### src/rtl/push_button_bank.sv
// Multi-channel push-button conditioner: synchroniser, debouncer and
// press / release / long-press / auto-repeat event generator per channel.
module push_button_bank #(
   parameter int N_CH            = 5,
   parameter int SYNC_STAGES     = 2,
   parameter int DEBOUNCE_CYCLES = 1000000,
   parameter int LONG_CYCLES     = 50000000,
   parameter int REPEAT_CYCLES   = 10000000
) (
   input  logic            clk,
   input  logic            rst,
   input  logic [N_CH-1:0] btn_in,
   input  logic [N_CH-1:0] repeat_en,
   output logic [N_CH-1:0] level,
   output logic [N_CH-1:0] press,
   output logic [N_CH-1:0] released,
   output logic [N_CH-1:0] long_press
);

   localparam int DW = $clog2(DEBOUNCE_CYCLES + 1);
   localparam int HW = $clog2(LONG_CYCLES);
   localparam int RW = $clog2(REPEAT_CYCLES);

   localparam logic [DW-1:0] DEB_LAST  = DW'(DEBOUNCE_CYCLES - 1);
   localparam logic [HW-1:0] HOLD_LAST = HW'(LONG_CYCLES - 1);
   localparam logic [RW-1:0] REP_LAST  = RW'(REPEAT_CYCLES - 1);

   localparam logic [1:0] ST_IDLE = 2'd0;
   localparam logic [1:0] ST_DOWN = 2'd1;
   localparam logic [1:0] ST_HELD = 2'd2;

   for (genvar i = 0; i < N_CH; i++) begin : g_ch
      logic [SYNC_STAGES-1:0] sync_q;
      logic [DW-1:0]          deb_cnt;
      logic [HW-1:0]          hold_cnt;
      logic [RW-1:0]          rep_cnt;
      logic [1:0]             state;
      logic                   lvl;
      logic                   prs;
      logic                   rls;
      logic                   lng;
      logic                   s;
      logic                   flip;
      logic                   rise;
      logic                   fall;

      assign s    = sync_q[SYNC_STAGES-1];
      assign flip = (s != lvl) && (deb_cnt == DEB_LAST);
      assign rise = flip & ~lvl;
      assign fall = flip & lvl;

      always_ff @(posedge clk or negedge rst) begin
         if (!rst) begin
            sync_q <= '0;
         end else begin
            sync_q <= {sync_q[SYNC_STAGES-2:0], btn_in[i]};
         end
      end

      // Counter only runs while the synchronised input disagrees.
      always_ff @(posedge clk or negedge rst) begin
         if (!rst) begin
            deb_cnt <= '0;
            lvl     <= 1'b0;
         end else if (s == lvl) begin
            deb_cnt <= '0;
         end else if (flip) begin
            deb_cnt <= '0;
            lvl     <= ~lvl;
         end else begin
            deb_cnt <= deb_cnt + 1'b1;
         end
      end

      always_ff @(posedge clk or negedge rst) begin
         if (!rst) begin
            state    <= ST_IDLE;
            hold_cnt <= '0;
            rep_cnt  <= '0;
            prs      <= 1'b0;
            rls      <= 1'b0;
            lng      <= 1'b0;
         end else begin
            prs <= 1'b0;
            rls <= 1'b0;
            lng <= 1'b0;
            case (state)
               ST_IDLE: begin
                  if (rise) begin
                     prs      <= 1'b1;
                     state    <= ST_DOWN;
                     hold_cnt <= '0;
                  end
               end
               ST_DOWN: begin
                  if (fall) begin
                     rls      <= 1'b1;
                     state    <= ST_IDLE;
                     hold_cnt <= '0;
                     rep_cnt  <= '0;
                  end else if (hold_cnt == HOLD_LAST) begin
                     lng     <= 1'b1;
                     state   <= ST_HELD;
                     rep_cnt <= '0;
                  end else begin
                     hold_cnt <= hold_cnt + 1'b1;
                  end
               end
               ST_HELD: begin
                  // A fall on the same cycle as a repeat tick suppresses the tick.
                  if (fall) begin
                     rls      <= 1'b1;
                     state    <= ST_IDLE;
                     hold_cnt <= '0;
                     rep_cnt  <= '0;
                  end else if (!repeat_en[i]) begin
                     rep_cnt <= '0;
                  end else if (rep_cnt == REP_LAST) begin
                     prs     <= 1'b1;
                     rep_cnt <= '0;
                  end else begin
                     rep_cnt <= rep_cnt + 1'b1;
                  end
               end
               default: begin
                  state    <= ST_IDLE;
                  hold_cnt <= '0;
                  rep_cnt  <= '0;
               end
            endcase
         end
      end

      assign level[i]      = lvl;
      assign press[i]      = prs;
      assign released[i]   = rls;
      assign long_press[i] = lng;
   end

endmodule

### config.mk
export PLATFORM = asap7
export DESIGN_NAME = push_button_bank
export DESIGN_NICKNAME = d
export VERILOG_FILES = /design/src/rtl/push_button_bank.sv
export SDC_FILE = /design/constraint.sdc
export NUM_CORES = 1
export LEC_CHECK = 0
export BUFFER_PORTS_ARGS = -buffer_cell BUFx2_ASAP7_75t_R
export CAP_MARGIN = 5
export CORE_ASPECT_RATIO = 1.2
export CORE_MARGIN = 1
export CORE_UTILIZATION = 40
export CORNER = WC
export CTS_CLUSTER_SIZE = 10
export DETAILED_ROUTE_END_ITERATION = 10
export GPL_ROUTABILITY_DRIVEN = 0
export PLACE_DENSITY_LB_ADDON = 0.05
export SETUP_SLACK_MARGIN = 15.0
export SLEW_MARGIN = 20
export SYNTH_ARGS = -nofsm -noshare
export SYNTH_HDL_FRONTEND = slang
export SYNTH_SLANG_ARGS = --single-unit
export TNS_END_PERCENT = 30
### constraint.sdc
# times in ps, capacitances in fF
create_clock -name clk -period 780 [get_ports clk]
set_input_delay 39 -clock clk [delete_from_list [all_inputs] [get_ports clk]]
set_output_delay 39 -clock clk [all_outputs]
set_load 0.5 [all_outputs]
### asap7_excerpts/config.mk
# From asap7/config.mk (excerpt)
# A value set with ?= is a default, which the design's own settings replace.
export DONT_USE_CELLS          = *x1p*_ASAP7* *xp*_ASAP7*
export DONT_USE_CELLS          += SDF* ICG*
export MIN_ROUTING_LAYER       ?= M2
export MIN_CLK_ROUTING_LAYER   ?= M4
export MAX_ROUTING_LAYER       ?= M7
### asap7_excerpts/tech.lef
# From asap7/lef/asap7_tech_1x_201209.lef (excerpt)
LAYER M1
  TYPE ROUTING ;
  DIRECTION VERTICAL ;
  PITCH 0.036 ;
  WIDTH 0.018 ;
END M1
LAYER M2
  TYPE ROUTING ;
  DIRECTION HORIZONTAL ;
  WIDTH 0.018 ;
  PITCH 0.045 0.036 ;
END M2
LAYER M3
  TYPE ROUTING ;
  DIRECTION VERTICAL ;
  PITCH 0.036 ;
  WIDTH 0.018 ;
END M3
LAYER M4
  TYPE ROUTING ;
  DIRECTION HORIZONTAL ;
  PITCH 0.048 ;
  WIDTH 0.024 ;
END M4
LAYER M5
  TYPE ROUTING ;
  DIRECTION VERTICAL ;
  PITCH 0.048 ;
  WIDTH 0.024 ;
END M5
LAYER M6
  TYPE ROUTING ;
  DIRECTION HORIZONTAL ;
  PITCH 0.064 ;
  WIDTH 0.032 ;
END M6
LAYER M7
  TYPE ROUTING ;
  DIRECTION VERTICAL ;
  PITCH 0.064 ;
  WIDTH 0.032 ;
  TYPE ROUTING ;
  DIRECTION VERTICAL ;
END M7
# From asap7/lef/asap7sc7p5t_28_R_1x_220121a.lef (excerpt)
SITE asap7sc7p5t
  CLASS CORE ;
  SIZE 0.054 BY 0.270 ;
END asap7sc7p5t
### asap7_excerpts/setRC.tcl
# From asap7/setRC.tcl (excerpt)
# kohm/um and fF/um, for estimates until the routed wires are extracted.
set_layer_rc -layer M2 -resistance 4.62311E-02 -capacitance 1.84542E-01
set_layer_rc -layer M3 -resistance 3.63251E-02 -capacitance 1.53955E-01
set_layer_rc -layer M4 -resistance 2.03083E-02 -capacitance 1.89434E-01
set_layer_rc -layer M5 -resistance 1.93005E-02 -capacitance 1.71593E-01
set_layer_rc -layer M6 -resistance 1.18619E-02 -capacitance 1.76146E-01
set_layer_rc -layer M7 -resistance 1.25311E-02 -capacitance 1.47030E-01
set_wire_rc -signal -resistance 3.23151E-02 -capacitance 1.73323E-01
set_wire_rc -clock -resistance 5.13971E-02 -capacitance 1.44549E-01
### asap7_excerpts/cells.lib
/* An excerpt, not the whole library; the values are those that the flow read. Cells: for some kinds
   of gate, the type with the most total area after synthesis (run 1). Some cells of the worst setup
   path after layout (run 1) are included. Some of that path's arcs have their delay table, with
   only the index points near the path's slews and loads. Where several tables fit an arc's edges,
   the slowest sets its delay; tables that set no delay on this path are left out. Further tables
   are examples, with their first few index points only. Units and nominal conditions, the same in
   each file, are given once. Other cells, attributes and tables are omitted. */
/* asap7/lib/NLDM/asap7sc7p5t_AO_RVT_SS_nldm_211120.lib.gz */
library (asap7sc7p5t_AO_RVT_SS_nldm_211120) {
  delay_model : table_lookup;
  capacitive_load_unit (1,ff);
  leakage_power_unit : "1pW";
  time_unit : "1ps";
  voltage_unit : "1V";
  input_threshold_pct_fall : 50;
  input_threshold_pct_rise : 50;
  nom_temperature : 100;
  nom_voltage : 0.63;
  output_threshold_pct_fall : 50;
  output_threshold_pct_rise : 50;
  slew_lower_threshold_pct_fall : 10;
  slew_lower_threshold_pct_rise : 10;
  slew_upper_threshold_pct_fall : 90;
  slew_upper_threshold_pct_rise : 90;
  operating_conditions (PVT_0P63V_100C) {
    process : 1;
    temperature : 100;
    voltage : 0.63;
  }
  cell (AO21x1_ASAP7_75t_R) {
    area : 0.08748;
    leakage_power () {
      value : 1595.57;
    }
    pin (Y) {
      direction : output;
      function : "(A1 * A2) + (B)";
      max_capacitance : 46.08;
    }
    pin (A1) {
      direction : input;
      capacitance : 0.514506;
      rise_capacitance : 0.514506;
      fall_capacitance : 0.50706;
    }
    pin (A2) {
      direction : input;
      capacitance : 0.528252;
      rise_capacitance : 0.528014;
      fall_capacitance : 0.528252;
    }
    pin (B) {
      direction : input;
      capacitance : 0.529141;
      rise_capacitance : 0.525341;
      fall_capacitance : 0.529141;
    }
  }
}
/* asap7/lib/NLDM/asap7sc7p5t_OA_RVT_SS_nldm_211120.lib.gz */
library (asap7sc7p5t_OA_RVT_SS_nldm_211120) {
  cell (OAI21x1_ASAP7_75t_R) {
    area : 0.11664;
    leakage_power () {
      value : 1909.21;
    }
    pin (Y) {
      direction : output;
      function : "(!A1 * !A2) + (!B)";
      max_capacitance : 46.08;
    }
    pin (A1) {
      direction : input;
      capacitance : 1.02824;
      rise_capacitance : 1.02824;
      fall_capacitance : 1.01848;
    }
    pin (A2) {
      direction : input;
      capacitance : 0.874367;
      rise_capacitance : 0.874367;
      fall_capacitance : 0.872499;
    }
    pin (B) {
      direction : input;
      capacitance : 1.16756;
      rise_capacitance : 1.16664;
      fall_capacitance : 1.16756;
    }
  }
}
/* asap7/lib/NLDM/asap7sc7p5t_SEQ_RVT_SS_nldm_220123.lib */
library (asap7sc7p5t_SEQ_RVT_SS_nldm_220123) {
  lu_table_template (delay_template_7x7) {
    variable_1 : input_net_transition;
    variable_2 : total_output_net_capacitance;
  }
  power_lut_template (passive_power_template_7x1) {
    variable_1 : input_transition_time;
  }
  cell (DFFASRHQNx1_ASAP7_75t_R) {
    area : 0.37908;
    leakage_power () {
      value : 4004.39;
    }
    pin (QN) {
      direction : output;
      function : "IQN";
      max_capacitance : 46.08;
      timing () {
        related_pin : "CLK";
        timing_sense : non_unate;
        timing_type : rising_edge;
        cell_fall (delay_template_7x7) {
          index_1 ("10, 20");
          index_2 ("1.44, 2.88, 5.76");
          values ( \
            "91.5516, 105.75, 126.286", \
            "95.2297, 109.433, 129.978" \
          );
        }
      }
    }
    pin (CLK) {
      direction : input;
      capacitance : 0.433982;
      rise_capacitance : 0.433982;
      fall_capacitance : 0.433396;
      internal_power () {
        when : "(!D * !RESETN * !SETN * !QN)";
        rise_power (passive_power_template_7x1) {
          index_1 ("5, 10");
          values ( \
            "0.212268, 0.210696" \
          );
        }
      }
    }
    pin (D) {
      direction : input;
      capacitance : 0.527811;
      rise_capacitance : 0.527811;
      fall_capacitance : 0.521693;
    }
    pin (RESETN) {
      direction : input;
      capacitance : 0.704025;
      rise_capacitance : 0.704025;
      fall_capacitance : 0.701066;
    }
    pin (SETN) {
      direction : input;
      capacitance : 1.02641;
      rise_capacitance : 1.02641;
      fall_capacitance : 1.0259;
    }
    ff (IQN,IQNN) {
      clear : "!SETN";
      clocked_on : "CLK";
      next_state : "!D";
      preset : "!RESETN";
    }
  }
}
/* asap7/lib/NLDM/asap7sc7p5t_SIMPLE_RVT_SS_nldm_211120.lib.gz */
library (asap7sc7p5t_SIMPLE_RVT_SS_nldm_211120) {
  lu_table_template (delay_template_7x7_x1) {
    variable_1 : input_net_transition;
    variable_2 : total_output_net_capacitance;
  }
  cell (AND2x2_ASAP7_75t_R) {
    area : 0.08748;
    pin (Y) {
      direction : output;
      function : "(A * B)";
      max_capacitance : 92.16;
      timing () {
        related_pin : "B";
        timing_sense : positive_unate;
        timing_type : combinational;
        cell_rise (delay_template_7x7_x1) {
          index_1 ("5, 10, 20, 40");
          index_2 ("1.44, 2.88");
          values ( \
            "27.9971, 33.6814", \
            "29.6422, 35.3243", \
            "32.8624, 38.5289", \
            "39.1545, 44.7979" \
          );
        }
      }
    }
    pin (A) {
      direction : input;
      capacitance : 0.447496;
      rise_capacitance : 0.447496;
      fall_capacitance : 0.437154;
    }
    pin (B) {
      direction : input;
      capacitance : 0.490388;
      rise_capacitance : 0.489888;
      fall_capacitance : 0.490388;
    }
  }
  cell (OR3x1_ASAP7_75t_R) {
    area : 0.08748;
    leakage_power () {
      value : 1201.74;
    }
    pin (Y) {
      direction : output;
      function : "(A) + (B) + (C)";
      max_capacitance : 46.08;
    }
    pin (A) {
      direction : input;
      capacitance : 0.549179;
      rise_capacitance : 0.549179;
      fall_capacitance : 0.548439;
    }
    pin (B) {
      direction : input;
      capacitance : 0.510903;
      rise_capacitance : 0.504309;
      fall_capacitance : 0.510903;
    }
    pin (C) {
      direction : input;
      capacitance : 0.511424;
      rise_capacitance : 0.50249;
      fall_capacitance : 0.511424;
    }
  }
  cell (OR5x1_ASAP7_75t_R) {
    area : 0.11664;
    pin (Y) {
      direction : output;
      function : "(A) + (B) + (C) + (D) + (E)";
      max_capacitance : 46.08;
      timing () {
        related_pin : "E";
        timing_sense : positive_unate;
        timing_type : combinational;
        cell_fall (delay_template_7x7_x1) {
          index_1 ("40, 80, 160");
          index_2 ("1.44, 2.88, 5.76, 11.52");
          values ( \
            "83.8743, 95.0801, 113.129, 144.065", \
            "89.0235, 100.183, 118.266, 149.24", \
            "95.5176, 107.078, 125.597, 156.849" \
          );
        }
      }
    }
    pin (A) {
      direction : input;
      capacitance : 0.483058;
      rise_capacitance : 0.483058;
      fall_capacitance : 0.480976;
    }
    pin (B) {
      direction : input;
      capacitance : 0.434739;
      rise_capacitance : 0.428503;
      fall_capacitance : 0.434739;
    }
    pin (C) {
      direction : input;
      capacitance : 0.433194;
      rise_capacitance : 0.425076;
      fall_capacitance : 0.433194;
    }
    pin (D) {
      direction : input;
      capacitance : 0.434474;
      rise_capacitance : 0.424912;
      fall_capacitance : 0.434474;
    }
    pin (E) {
      direction : input;
      capacitance : 0.47167;
      rise_capacitance : 0.461119;
      fall_capacitance : 0.47167;
    }
  }
  cell (XOR2x2_ASAP7_75t_R) {
    area : 0.16038;
    pin (Y) {
      direction : output;
      function : "(A * !B) + (!A * B)";
      max_capacitance : 92.16;
      timing () {
        related_pin : "B";
        timing_sense : negative_unate;
        timing_type : combinational;
        when : "A";
        cell_rise (delay_template_7x7_x1) {
          index_1 ("20, 40");
          index_2 ("1.44, 2.88");
          values ( \
            "53.2917, 59.2748", \
            "59.9333, 65.8999" \
          );
        }
      }
    }
    pin (A) {
      direction : input;
      capacitance : 0.847255;
      rise_capacitance : 0.783507;
      fall_capacitance : 0.847255;
    }
    pin (B) {
      direction : input;
      capacitance : 0.901156;
      rise_capacitance : 0.901156;
      fall_capacitance : 0.893152;
    }
  }
}
# The excerpt's cells in the synthesized netlist (run 1)
[synth_cell_usage]
columns = ["cell", "n", "total_area_um2"]
rows = [
  ["DFFASRHQNx1", 390, 147.841],
  ["OAI21x1", 129, 15.047],
  ["OR3x1", 168, 14.697],
  ["AO21x1", 147, 12.860],
  ["AND2x2", 91, 7.961],
  ["OR5x1", 50, 5.832],
  ["XOR2x2", 30, 4.811],
  ["other types (26)", 1217, 107.003],
  ["total", 2222, 316.051],
]

# Slew, load and delay along the final worst setup path (run 1)
# Loads are pin plus wire capacitance. Wire resistance can move a delay away from a plain table lookup.
[layout_path_start]
path_kind = "register to register"
launch_clk_at_ps = 133.2
[layout_arcs]
columns = ["cell", "arc", "edges", "input_wire_delay_ps", "input_transition_ps", "fanout", "load_cap_fF", "cell_delay_ps"]
rows = [
  ["DFFASRHQNx1", "CLK -> QN", "rise -> fall", 0.0, 15.7, 5, 3.56, 112.5],
  ["OR5x1", "E -> Y", "fall -> fall", 0.3, 67.8, 5, 3.85, 104.4],
  ["OR5x1", "E -> Y", "fall -> fall", 0.5, 60.7, 5, 3.26, 100.0],
  ["OR5x1", "E -> Y", "fall -> fall", 0.3, 54.0, 4, 2.93, 97.1],
  ["OR3x1", "C -> Y", "fall -> fall", 0.2, 50.5, 5, 3.88, 71.3],
  ["OR4x1", "D -> Y", "fall -> fall", 0.5, 52.6, 2, 1.61, 72.1],
  ["XOR2x2", "B -> Y", "fall -> rise", 0.2, 33.0, 1, 0.53, 53.8],
  ["AND2x2", "B -> Y", "rise -> rise", 0.0, 14.6, 1, 0.79, 28.5],
]
[layout_capture]
arrival_ps = 775.0
required_ps = 873.4
slack_ps = 98.4

==> results of run 1 <==
==> power groups by stage <==
stage / logic [W] / registers (W) / clock network (W)
global placement: 0.0000305 / 0.000269 / 0
global route: 0.0000358 / 0.000264 / 0.000498
CTS: 0.0000330 / 0.000264 / 0.000481
floorplan: 0.0000193 / 0.000269 / 0
detailed placement: 0.0000306 / 0.000269 / 0
finish: 0.0000330 / 0.000264 / 0.000468
==> cell usage after synthesis (all sizes together), types with 12 or more instances <==
| cell | instances | area [sq um] |
|---|---|---|
| OR2 | 79 | 6.91 |
| OA21 | 92 | 9.39 |
| OAI21 | 129 | 15.0 |
| XNOR2 | 26 | 4.18 |
| AO21 | 147 | 12.9 |
| BUF | 125 | 9.11 |
| OR4 | 117 | 11.9 |
| NOR3 | 15 | 2.41 |
| OA211 | 22 | 2.57 |
| AO32 | 12 | 1.40 |
| AND5 | 28 | 3.27 |
| AO221 | 12 | 1.75 |
| AND3 | 146 | 12.8 |
| AOI21 | 40 | 4.67 |
| AND2 | 91 | 7.96 |
| OR3 | 168 | 14.7 |
| XOR2 | 30 | 4.81 |
| INV | 225 | 9.84 |
| NOR2 | 73 | 6.39 |
| DFFASRHQN | 390 | 148 |
| NAND2 | 136 | 11.9 |
| AND4 | 39 | 3.98 |
| OR5 | 50 | 5.83 |
==> area by class of cell <==
class / instances / area share (%)
clock buffer: 45 / 3.89
inverter: 225 / 2.79
multi-input combinational: 1481 / 42.3
sequential: 390 / 41.9
tap: 283 / 2.34
tie: 390 / 4.84
timing repair buffer: 86 / 1.93
==> tightest hold or removal path, stage by stage <==
cell and delay (ps):
BUFx2 19, BUFx2 24, BUFx8 39, BUFx6f 65
==> metrics by stage <==
step,worst slack (ps),cells
CTS,98.6,2898
detailed placement,110,2822
floorplan,125,2611
global route,82.9,2900
finish,98.4,2900
global placement,115,2820
==> cells by family after synthesis <==
logic type | Yosys count
compound gates | 481
other cells | 1
xor+xnor | 56
buf+inv | 350
simple gates | 944
flops | 390
==> worst paths after layout <==
path | startpoint | end | slack, ps | depth (start not counted)
worst max-delay path | g_ch[0].deb_cnt[0]$_DFF_PN0_ | g_ch[0].deb_cnt[18]$_DFF_PN0_ | 98 | 7
worst min-delay path | rst | g_ch[1].deb_cnt[12]$_DFF_PN0_ | 8 | 4
worst max register to register | g_ch[0].deb_cnt[0]$_DFF_PN0_ | g_ch[0].deb_cnt[18]$_DFF_PN0_ | 98 | 7
worst min register to register | g_ch[3].sync_q[0]$_DFF_PN0_ | g_ch[3].sync_q[1]$_DFF_PN0_ | 69 | 1
max in group asynchronous | rst | g_ch[2].rep_cnt[18]$_DFFE_PN0P_ | 668 | 4
min in group clk | repeat_en[1] | g_ch[1].prs$_DFF_PN0_ | 12 | 5
==> state kept, by name, summed over array words and instances (netlist names) <==
register,flops
g_ch.deb_cnt,100
g_ch.hold_cnt,130
g_ch.lng,5
g_ch.lvl,5
g_ch.prs,5
g_ch.rep_cnt,120
g_ch.rls,5
g_ch.state,10
g_ch.sync_q,10
==> metal layers <==
metal	part of all wire (%)	track usage, %	wire length [um]
M2	41	18.1	2390
M3	52	16.5	3020
M4	5.3	1.39	310
M5	1.8	1.28	107
M6	0	0	0
M7	0	0	0
==> timing repair <==
action,4_1_cts,5_1_grt
hold buffers,31,0
endpoints found under the hold margin,79,0
setup buffers,0,0
==> results.py, run 1 <==
metrics = {
    "clock_network": {
        "cts.reportedPaths.clkPinSlew_ps": 16,
        "cts-buffers-inserted": 44,
        "clock-root-buffer": "BUFx8",
        "cts_buffer_depth": 3,
        "insertion_delay_ps": 135,
        "htree_levels": 2,
        "cts.sinks": 390,
        "tritoncts": "built",
    },
    "synthesis": {
        "ys_ff_latch": 390,
        "synth_area_per_cell_sq_um": 0.142,
        "synth-main-ff-cell": "DFFASRHQNx1",
        "syn_inst": 2222,
        "synthSimpleGateAreaFrac_pct": 28.0,
        "syn_area_sq_um": 316,
        "ys_types": 33,
        "yosysSeqAreaShare_pct": 46.8,
        "ys_warn_count": 1,
        "synth_compound_area_share_pct": 16.4,
        "synthArstFlopShare_pct": 100,
        "synthXorXnorAreaFrac_pct": 2.85,
        "synth_comb_area_leader": "simple AND/OR/NAND/NOR gates",
        "synthAdderAreaFrac_pct": 0,
    },
    "drt": {
        "num_vias": 21400,
        "drc": 0,
        "vias_per_cell": 7.37,
        "wl_um": 5830,
        "postRouteAntennaNets": 0,
        "drt_iter0_markers": 527,
        "wl_per_cell_um": 2.01,
        "first_pass_iters": 4,
    },
    "die": {
        "rows": 113,
        "design.core.area_sq_um": 781,
        "die_area_sq_um": 907,
        "die_width_um": 27.7,
        "start_util_pct": 40.5,
        "die_h_um": 32.8,
        "ios": 32,
    },
    "placed_design": {
        "io_buffers": 31,
        "post_dp_cell_area_sq_um": 336,
        "hpwl_um": 3930,
    },
    "sta": {
        "finalMaxSlewViolations": 0,
        "relSlewSlack_pct": 27.2,
        "max_clock_freq_ghz": 1.47,
        "rsz0062_at_grt": "no",
        "whs_ps": 7.86,
        "fin_crit_ps": 682,
        "fin_skew_ps": 12.7,
        "fin_setup_tns_ps": 0,
        "hold_viol_final": 0,
        "setup_violations": 0,
        "fin_crit_sh_pct": 87.4,
        "worst_pin_slew_ps": 233,
    },
    "grt": {
        "grt_pass1_vias": 20000,
        "overflow": 0,
        "grt_max_degree": 69,
        "grt_pass1_wl_um": 9610,
        "grt_util_all_layers_pct": 7.67,
    },
    "pwr": {
        "p_seq_share_pct": 34.5,
        "power_density_nw_per_um2": 2170,
        "sw_frac_of_total_pct": 26.6,
        "p_int_w": 0.000558,
        "switchingPower_w": 0.000203,
        "peakVddDrop_v": 0.00144,
        "clock_power_share_pct": 61.2,
        "pwr-share-comb_pct": 4.3,
        "p_leak_nw": 3750,
        "power.total_w": 0.000765,
    },
    "finish": {
        "fillCellCount": 4049,
        "final_cell_mix": "DFFASRHQNx1, TIEHIx1, INVx1",
        "multi_input_area_sq_um": 149,
        "fin_nets": 2630,
        "seq_area_sq_um": 148,
        "fin_util_pct": 45.2,
        "area_growth_pct": 11.6,
        "drive_above_1_share_pct": 18.1,
        "n_antenna_cell": 0,
        "fin_area_sq_um": 353,
    },
    "setup_path": {
        "worst_ep_arrival_time_ps": 775,
        "start_kind": "flip-flop",
        "critPathSlowestCell": "DFFASRHQNx1",
        "endpoint_kind": "flip-flop",
        "worstPathRequired_ps": 873,
        "crit_family": "simple AND/OR/NAND/NOR gates",
        "cp_common_cell": "OR5x1",
        "cp_num_buf_inv": 0,
        "crit_path_max_incr_delay_ps": 113,
        "crit_chain": "OR5x1 > OR5x1 > OR5x1 > OR3x1 > OR4x1 > XOR2x2 > AND2x2",
        "crit_fanout": 5,
        "path_class": "reg -> reg",
    },
    "outcome": {
        "status": "completed",
    },
    "min_path": {
        "hp-class": "in -> async",
    },
    "flow_run": {
        "maxCapViolCount": 0,
    },
}
Note: power is estimated with default switching activity, not from simulation.
==> run 2, diff against run 1 <==
--- a/config.mk
+++ b/config.mk
@@ -15,6 +15,7 @@
 export DETAILED_ROUTE_END_ITERATION = 10
 export GPL_ROUTABILITY_DRIVEN = 0
 export PLACE_DENSITY_LB_ADDON = 0.05
+export RECOVER_POWER = 50
 export SETUP_SLACK_MARGIN = 15.0
 export SLEW_MARGIN = 20
 export SYNTH_ARGS = -nofsm -noshare
==> results.py, run 2 (synthesis gave the netlist of run 1 again) <==
metrics = {
    "outcome": {
        "status": "finished with violations",
        "violations": "slew limit",
    },
    "placed_design": {
        "io_buffers": 31,
        "post_dp_cell_area_sq_um": 336,
        "dp.cells": 2822,
        "hpwl_um": 3930,
    },
    "finish": {
        "final_cell_mix": "DFFASRHQNx1, TIEHIx1, INVx1",
        "area_growth_pct": 11.5,
        "n_antenna_cell": 0,
        "top_regs": "g_ch.hold_cnt: 130 flops, g_ch.rep_cnt: 120 flops, g_ch.deb_cnt: 100 flops",
        "finalNonFillerCells": 2900,
        "top_register": "g_ch.hold_cnt",
        "fin_nets": 2630,
        "largest_reg_flops": 130,
        "fin_area_sq_um": 352,
        "drive_above_1_share_pct": 18.1,
    },
    "clock_network": {
        "cts_setup_buffers": 0,
        "insertion_delay_ps": 134,
        "clock-root-buffer": "BUFx8",
        "cts.reportedPaths.clkPinSlew_ps": 16,
        "htree_levels": 2,
        "cts.sinks": 390,
        "tritoncts": "built",
        "cts_buffer_depth": 3,
        "cts-buffers-inserted": 44,
    },
    "sta": {
        "rsz0062_at_grt": "no",
        "setup_violations": 0,
        "finalMaxSlewViolations": 256,
        "fin_crit_ps": 682,
        "max_clock_freq_ghz": 1.47,
        "fin_setup_tns_ps": 0,
        "relSlewSlack_pct": -53.7,
        "fin_crit_sh_pct": 87.5,
        "hold_viol_final": 0,
        "fin_skew_ps": 13.1,
        "worst_pin_slew_ps": 492,
    },
    "grt": {
        "overflow": 0,
        "grt_util_m3_pct": 16.5,
        "grtUsagem2_pct": 18.1,
        "grt_util_all_layers_pct": 7.67,
        "grt_pass1_vias": 20000,
        "grt_pass1_wl_um": 9610,
        "grt_use_m4_pct": 1.39,
        "grt_max_degree": 69,
        "grt_busiest_layer": "M2",
    },
    "drt": {
        "wl_per_cell_um": 2.01,
        "postRouteAntennaNets": 0,
        "drt_iter0_markers": 543,
        "wl_um": 5820,
        "first_pass_iters": 4,
        "vias_per_cell": 7.36,
        "drc": 0,
        "num_vias": 21300,
    },
    "pwr": {
        "power_density_nw_per_um2": 2170,
        "peakVddDrop_v": 0.00144,
        "p_leak_nw": 3740,
    },
    "setup_path": {
        "worst_ep_arrival_time_ps": 775,
        "endpoint_kind": "flip-flop",
        "cp-endpoint": "g_ch[0].deb_cnt[18]$_DFF_PN0_",
        "crit_fanout": 5,
        "r2r-start": "g_ch[0].deb_cnt[0]$_DFF_PN0_",
        "start_kind": "flip-flop",
        "worstPathRequired_ps": 873,
        "path_class": "reg -> reg",
        "crit_start": "g_ch[0].deb_cnt[0]$_DFF_PN0_",
        "r2r-end": "g_ch[0].deb_cnt[18]$_DFF_PN0_",
        "ff2ff_path_depth": 7,
        "r2r_setup_slack_ps": 98,
    },
    "die": {
        "start_util_pct": 40.5,
        "die_h_um": 32.8,
        "die_width_um": 27.7,
        "die_area_sq_um": 907,
        "rows": 113,
        "design.core.area_sq_um": 781,
        "ios": 32,
    },
    "min_path": {
        "hp-class": "in -> reg",
    },
    "flow_run": {
        "maxCapViolCount": 0,
    },
}
==> run 2: cell count changes in the layout (fill, tap and decap cells not counted) <==
cell	change
BUFx2	+6
BUFx3	-1
BUFx5	-2
BUFx6f	-1
BUFx8	-2
==> run 2: worst max-delay path, cell delays in order, from the launching register on <==
cell	delay [ps]
DFFASRHQNx1	113
OR5x1	105
OR5x1	100
OR5x1	97
OR3x1	71
OR4x1	72
XOR2x2	54
AND2x2	29
==> run 2: how the worst min path moves through the flow <==
| stage | to | depth (start not counted) | start |
|---|---|---|---|
| finish | g_ch[1].prs$_DFF_PN0_ | 5 | repeat_en[1] |
| detailed placement | g_ch[2].sync_q[0]$_DFF_PN0_ | 1 | btn_in[2] |
| floorplan | g_ch[0].deb_cnt[0]$_DFF_PN0_ | 0 | rst |
| global placement | g_ch[3].sync_q[0]$_DFF_PN0_ | 1 | btn_in[3] |
| CTS | g_ch[4].sync_q[0]$_DFF_PN0_ | 5 | btn_in[4] |
| global route | g_ch[4].sync_q[0]$_DFF_PN0_ | 5 | btn_in[4] |
==> run 2: metrics by stage <==
stage          setup WS, ps  utilization [%]  hold WS, ps  power, W
3_5_place_dp            110             43.1         45.9  0.000300
4_1_cts                98.6             45.1         1.63  0.000778
6_report               97.6             45.1         12.5  0.000765
5_1_grt                82.9             45.1         2.26  0.000797
3_3_place_gp            115             43.1         45.9  0.000300
2_1_floorplan           125                -         10.8  0.000288
==> run 2: layer usage <==
layer	vias to the layer above	wire length [um]
M6	0	0
M5	0	103
M2	12400	2380
M7	-	0
M4	79	316
M1	8167	-
M3	698	3020
==> run 2: report_power, final <==
group	leakage [nW]	total [W]	internal (W)	switching [W]
sequential	718	0.000264	0.000261	0.00000231
clock	299	0.000468	0.000290	0.000177
combinational	2720	0.0000324	0.00000606	0.0000236
total	3740	0.000765	0.000558	0.000203
==> run 2: layout make-up <==
class / count / area, sq um
Fill cell: 4050 / 429
Clock buffer: 45 / 13.7
Multi-Input combinational cell: 1481 / 149
Sequential cell: 390 / 148
Timing Repair Buffer: 86 / 6.43
Tie cell: 390 / 17.1
Inverter: 225 / 9.84
Tap cell: 283 / 8.25
==> run 2: what timing repair did <==
action / in CTS / in global routing
hold endpoints to repair: 79 / 0
setup endpoints to repair: 0 / 0
hold buffers: 31 / 0
==> run 3, diff against run 2 <==
--- a/config.mk
+++ b/config.mk
@@ -16,6 +16,7 @@
 export GPL_ROUTABILITY_DRIVEN = 0
 export PLACE_DENSITY_LB_ADDON = 0.05
 export RECOVER_POWER = 50
+export REMOVE_ABC_BUFFERS = 1
 export SETUP_SLACK_MARGIN = 15.0
 export SLEW_MARGIN = 20
 export SYNTH_ARGS = -nofsm -noshare
==> results.py, run 3 (synthesis gave the netlist of run 1 again) <==
metrics = {
    "setup_path": {
        "ff2ff_path_depth": 7,
        "cp_num_buf_inv": 0,
        "r2r_setup_slack_ps": 94,
        "start_kind": "flip-flop",
        "crit_start": "g_ch[4].deb_cnt[0]$_DFF_PN0_",
        "cp_common_cell": "OR5x1",
        "worst_ep_arrival_time_ps": 783,
        "crit_path_max_incr_delay_ps": 114,
        "worstPathRequired_ps": 877,
        "cp.depth": 7,
        "endpoint_kind": "flip-flop",
        "critPathSlowestCell": "DFFASRHQNx1",
        "crit_family": "simple AND/OR/NAND/NOR gates",
        "crit_chain": "OR5x1 > OR4x1 > OR5x1 > OR5x1 > OR3x1 > OAI21x1 > AND3x2",
        "crit_fanout": 6,
        "r2r-end": "g_ch[4].deb_cnt[19]$_DFF_PN0_",
        "cp-endpoint": "g_ch[4].deb_cnt[19]$_DFF_PN0_",
        "r2r-start": "g_ch[4].deb_cnt[0]$_DFF_PN0_",
        "path_class": "reg -> reg",
    },
    "pwr": {
        "p_leak_nw": 3760,
        "power_density_nw_per_um2": 2190,
        "power.total_w": 0.000773,
        "peakVddDrop_v": 0.00137,
    },
    "die": {
        "design.core.area_sq_um": 781,
        "die_h_um": 32.8,
        "rows": 113,
        "die_area_sq_um": 907,
        "start_util_pct": 40.5,
        "die_width_um": 27.7,
        "ios": 32,
    },
    "sta": {
        "finalMaxSlewViolations": 308,
        "fin_crit_ps": 686,
        "hold_viol_final": 0,
        "setup_violations": 0,
        "fin_crit_sh_pct": 87.9,
        "fin_skew_ps": 14.8,
        "max_clock_freq_ghz": 1.46,
        "rsz0062_at_grt": "no",
        "fin_setup_tns_ps": 0,
        "worst_pin_slew_ps": 526,
        "relSlewSlack_pct": -64.4,
    },
    "finish": {
        "fin_area_sq_um": 353,
        "finalNonFillerCells": 2909,
        "largest_reg_flops": 130,
        "area_growth_pct": 11.8,
        "fin_nets": 2637,
        "n_antenna_cell": 0,
        "drive_above_1_share_pct": 18.4,
        "final_cell_mix": "DFFASRHQNx1, TIEHIx1, INVx1",
        "top_register": "g_ch.hold_cnt",
        "top_regs": "g_ch.hold_cnt: 130 flops, g_ch.rep_cnt: 120 flops, g_ch.deb_cnt: 100 flops",
    },
    "clock_network": {
        "cts.reportedPaths.clkPinSlew_ps": 17,
        "clock-root-buffer": "BUFx8",
        "cts_setup_buffers": 0,
        "cts.sinks": 390,
        "cts-buffers-inserted": 44,
        "cts_buffer_depth": 3,
        "insertion_delay_ps": 140,
        "tritoncts": "built",
        "htree_levels": 2,
    },
    "grt": {
        "grt_util_m3_pct": 16.6,
        "grt_util_all_layers_pct": 7.83,
        "grt_use_m4_pct": 1.61,
        "grt_pass1_wl_um": 9760,
        "overflow": 0,
        "grt_pass1_vias": 20100,
        "grtUsagem2_pct": 18.5,
        "grt_busiest_layer": "M2",
        "grt_max_degree": 79,
    },
    "min_path": {
        "hp-class": "in -> reg",
    },
    "drt": {
        "postRouteAntennaNets": 0,
        "wl_m3_um": 3080,
        "num_vias": 21400,
        "drt_iter0_markers": 521,
        "drt-m2-wl_um": 2440,
        "wl_per_cell_um": 2.04,
        "first_pass_iters": 4,
        "vias_per_cell": 7.34,
        "drc": 0,
        "dr_wl_m4_um": 316,
        "wl_um": 5940,
    },
    "outcome": {
        "violations": "slew limit",
        "status": "finished with violations",
    },
    "flow_run": {
        "maxCapViolCount": 0,
    },
    "placed_design": {
        "hpwl_um": 4030,
        "post_dp_cell_area_sq_um": 337,
        "io_buffers": 31,
        "dp.cells": 2823,
    },
}
## run 3: where the power goes
part | switching [W] | internal [W]
Combinational | 0.0000239 | 0.00000630
Clock | 0.000182 | 0.000293
Sequential | 0.00000228 | 0.000261
Total | 0.000208 | 0.000561
## run 3: layout make-up
class                      instances  area, sq um
clock inverter                     2        0.292
inverter                         225         9.84
multi-input combinational       1481          149
fill                            4044          428
tap                              283         8.25
clock buffer                      45         13.7
sequential                       390          148
tie                              390         17.1
timing repair buffer              93         7.03
## run 3: timing repair
action | CTS | global route
endpoints found under the hold margin | 70 | 3
setup endpoints to repair | 0 | 0
hold buffers | 33 | 2
## run 3: stage by stage
step	util (%)	hold slack (ps)	worst slack [ps]
global placement	43.1	45.8	116
floorplan	-	10.8	69.1
global route	45.2	0.548	82.3
finish	45.2	10.8	94.1
detailed placement	43.1	45.9	107
CTS	45.2	0.310	95.2
## run 3: worst min path at each step
stage | slack, ps | depth (start not counted) | from | endpoint
5_1_grt | 0.5 | 5 | btn_in[2] | g_ch[2].sync_q[0]$_DFF_PN0_
2_1_floorplan | 11 | 0 | rst | g_ch[0].deb_cnt[0]$_DFF_PN0_
6_report | 11 | 5 | repeat_en[3] | g_ch[3].rep_cnt[5]$_DFFE_PN0P_
3_5_place_dp | 46 | 1 | btn_in[3] | g_ch[3].sync_q[0]$_DFF_PN0_
3_3_place_gp | 46 | 1 | btn_in[3] | g_ch[3].sync_q[0]$_DFF_PN0_
4_1_cts | 0.3 | 5 | btn_in[0] | g_ch[0].sync_q[0]$_DFF_PN0_
## run 3: worst min-delay path: stages
cell and delay (ps):
BUFx2 23, BUFx2 31, AND3x1 28, AND3x1 24, AO21x1 26
## run 3: per-layer routing
| metal | up-vias | part of all wire, % |
|---|---|---|
| M1 | 8183 | - |
| M2 | 12400 | 41 |
| M3 | 651 | 52 |
| M4 | 100 | 5.3 |
| M5 | 0 | 1.8 |
| M6 | 0 | 0 |
| M7 | - | 0 |
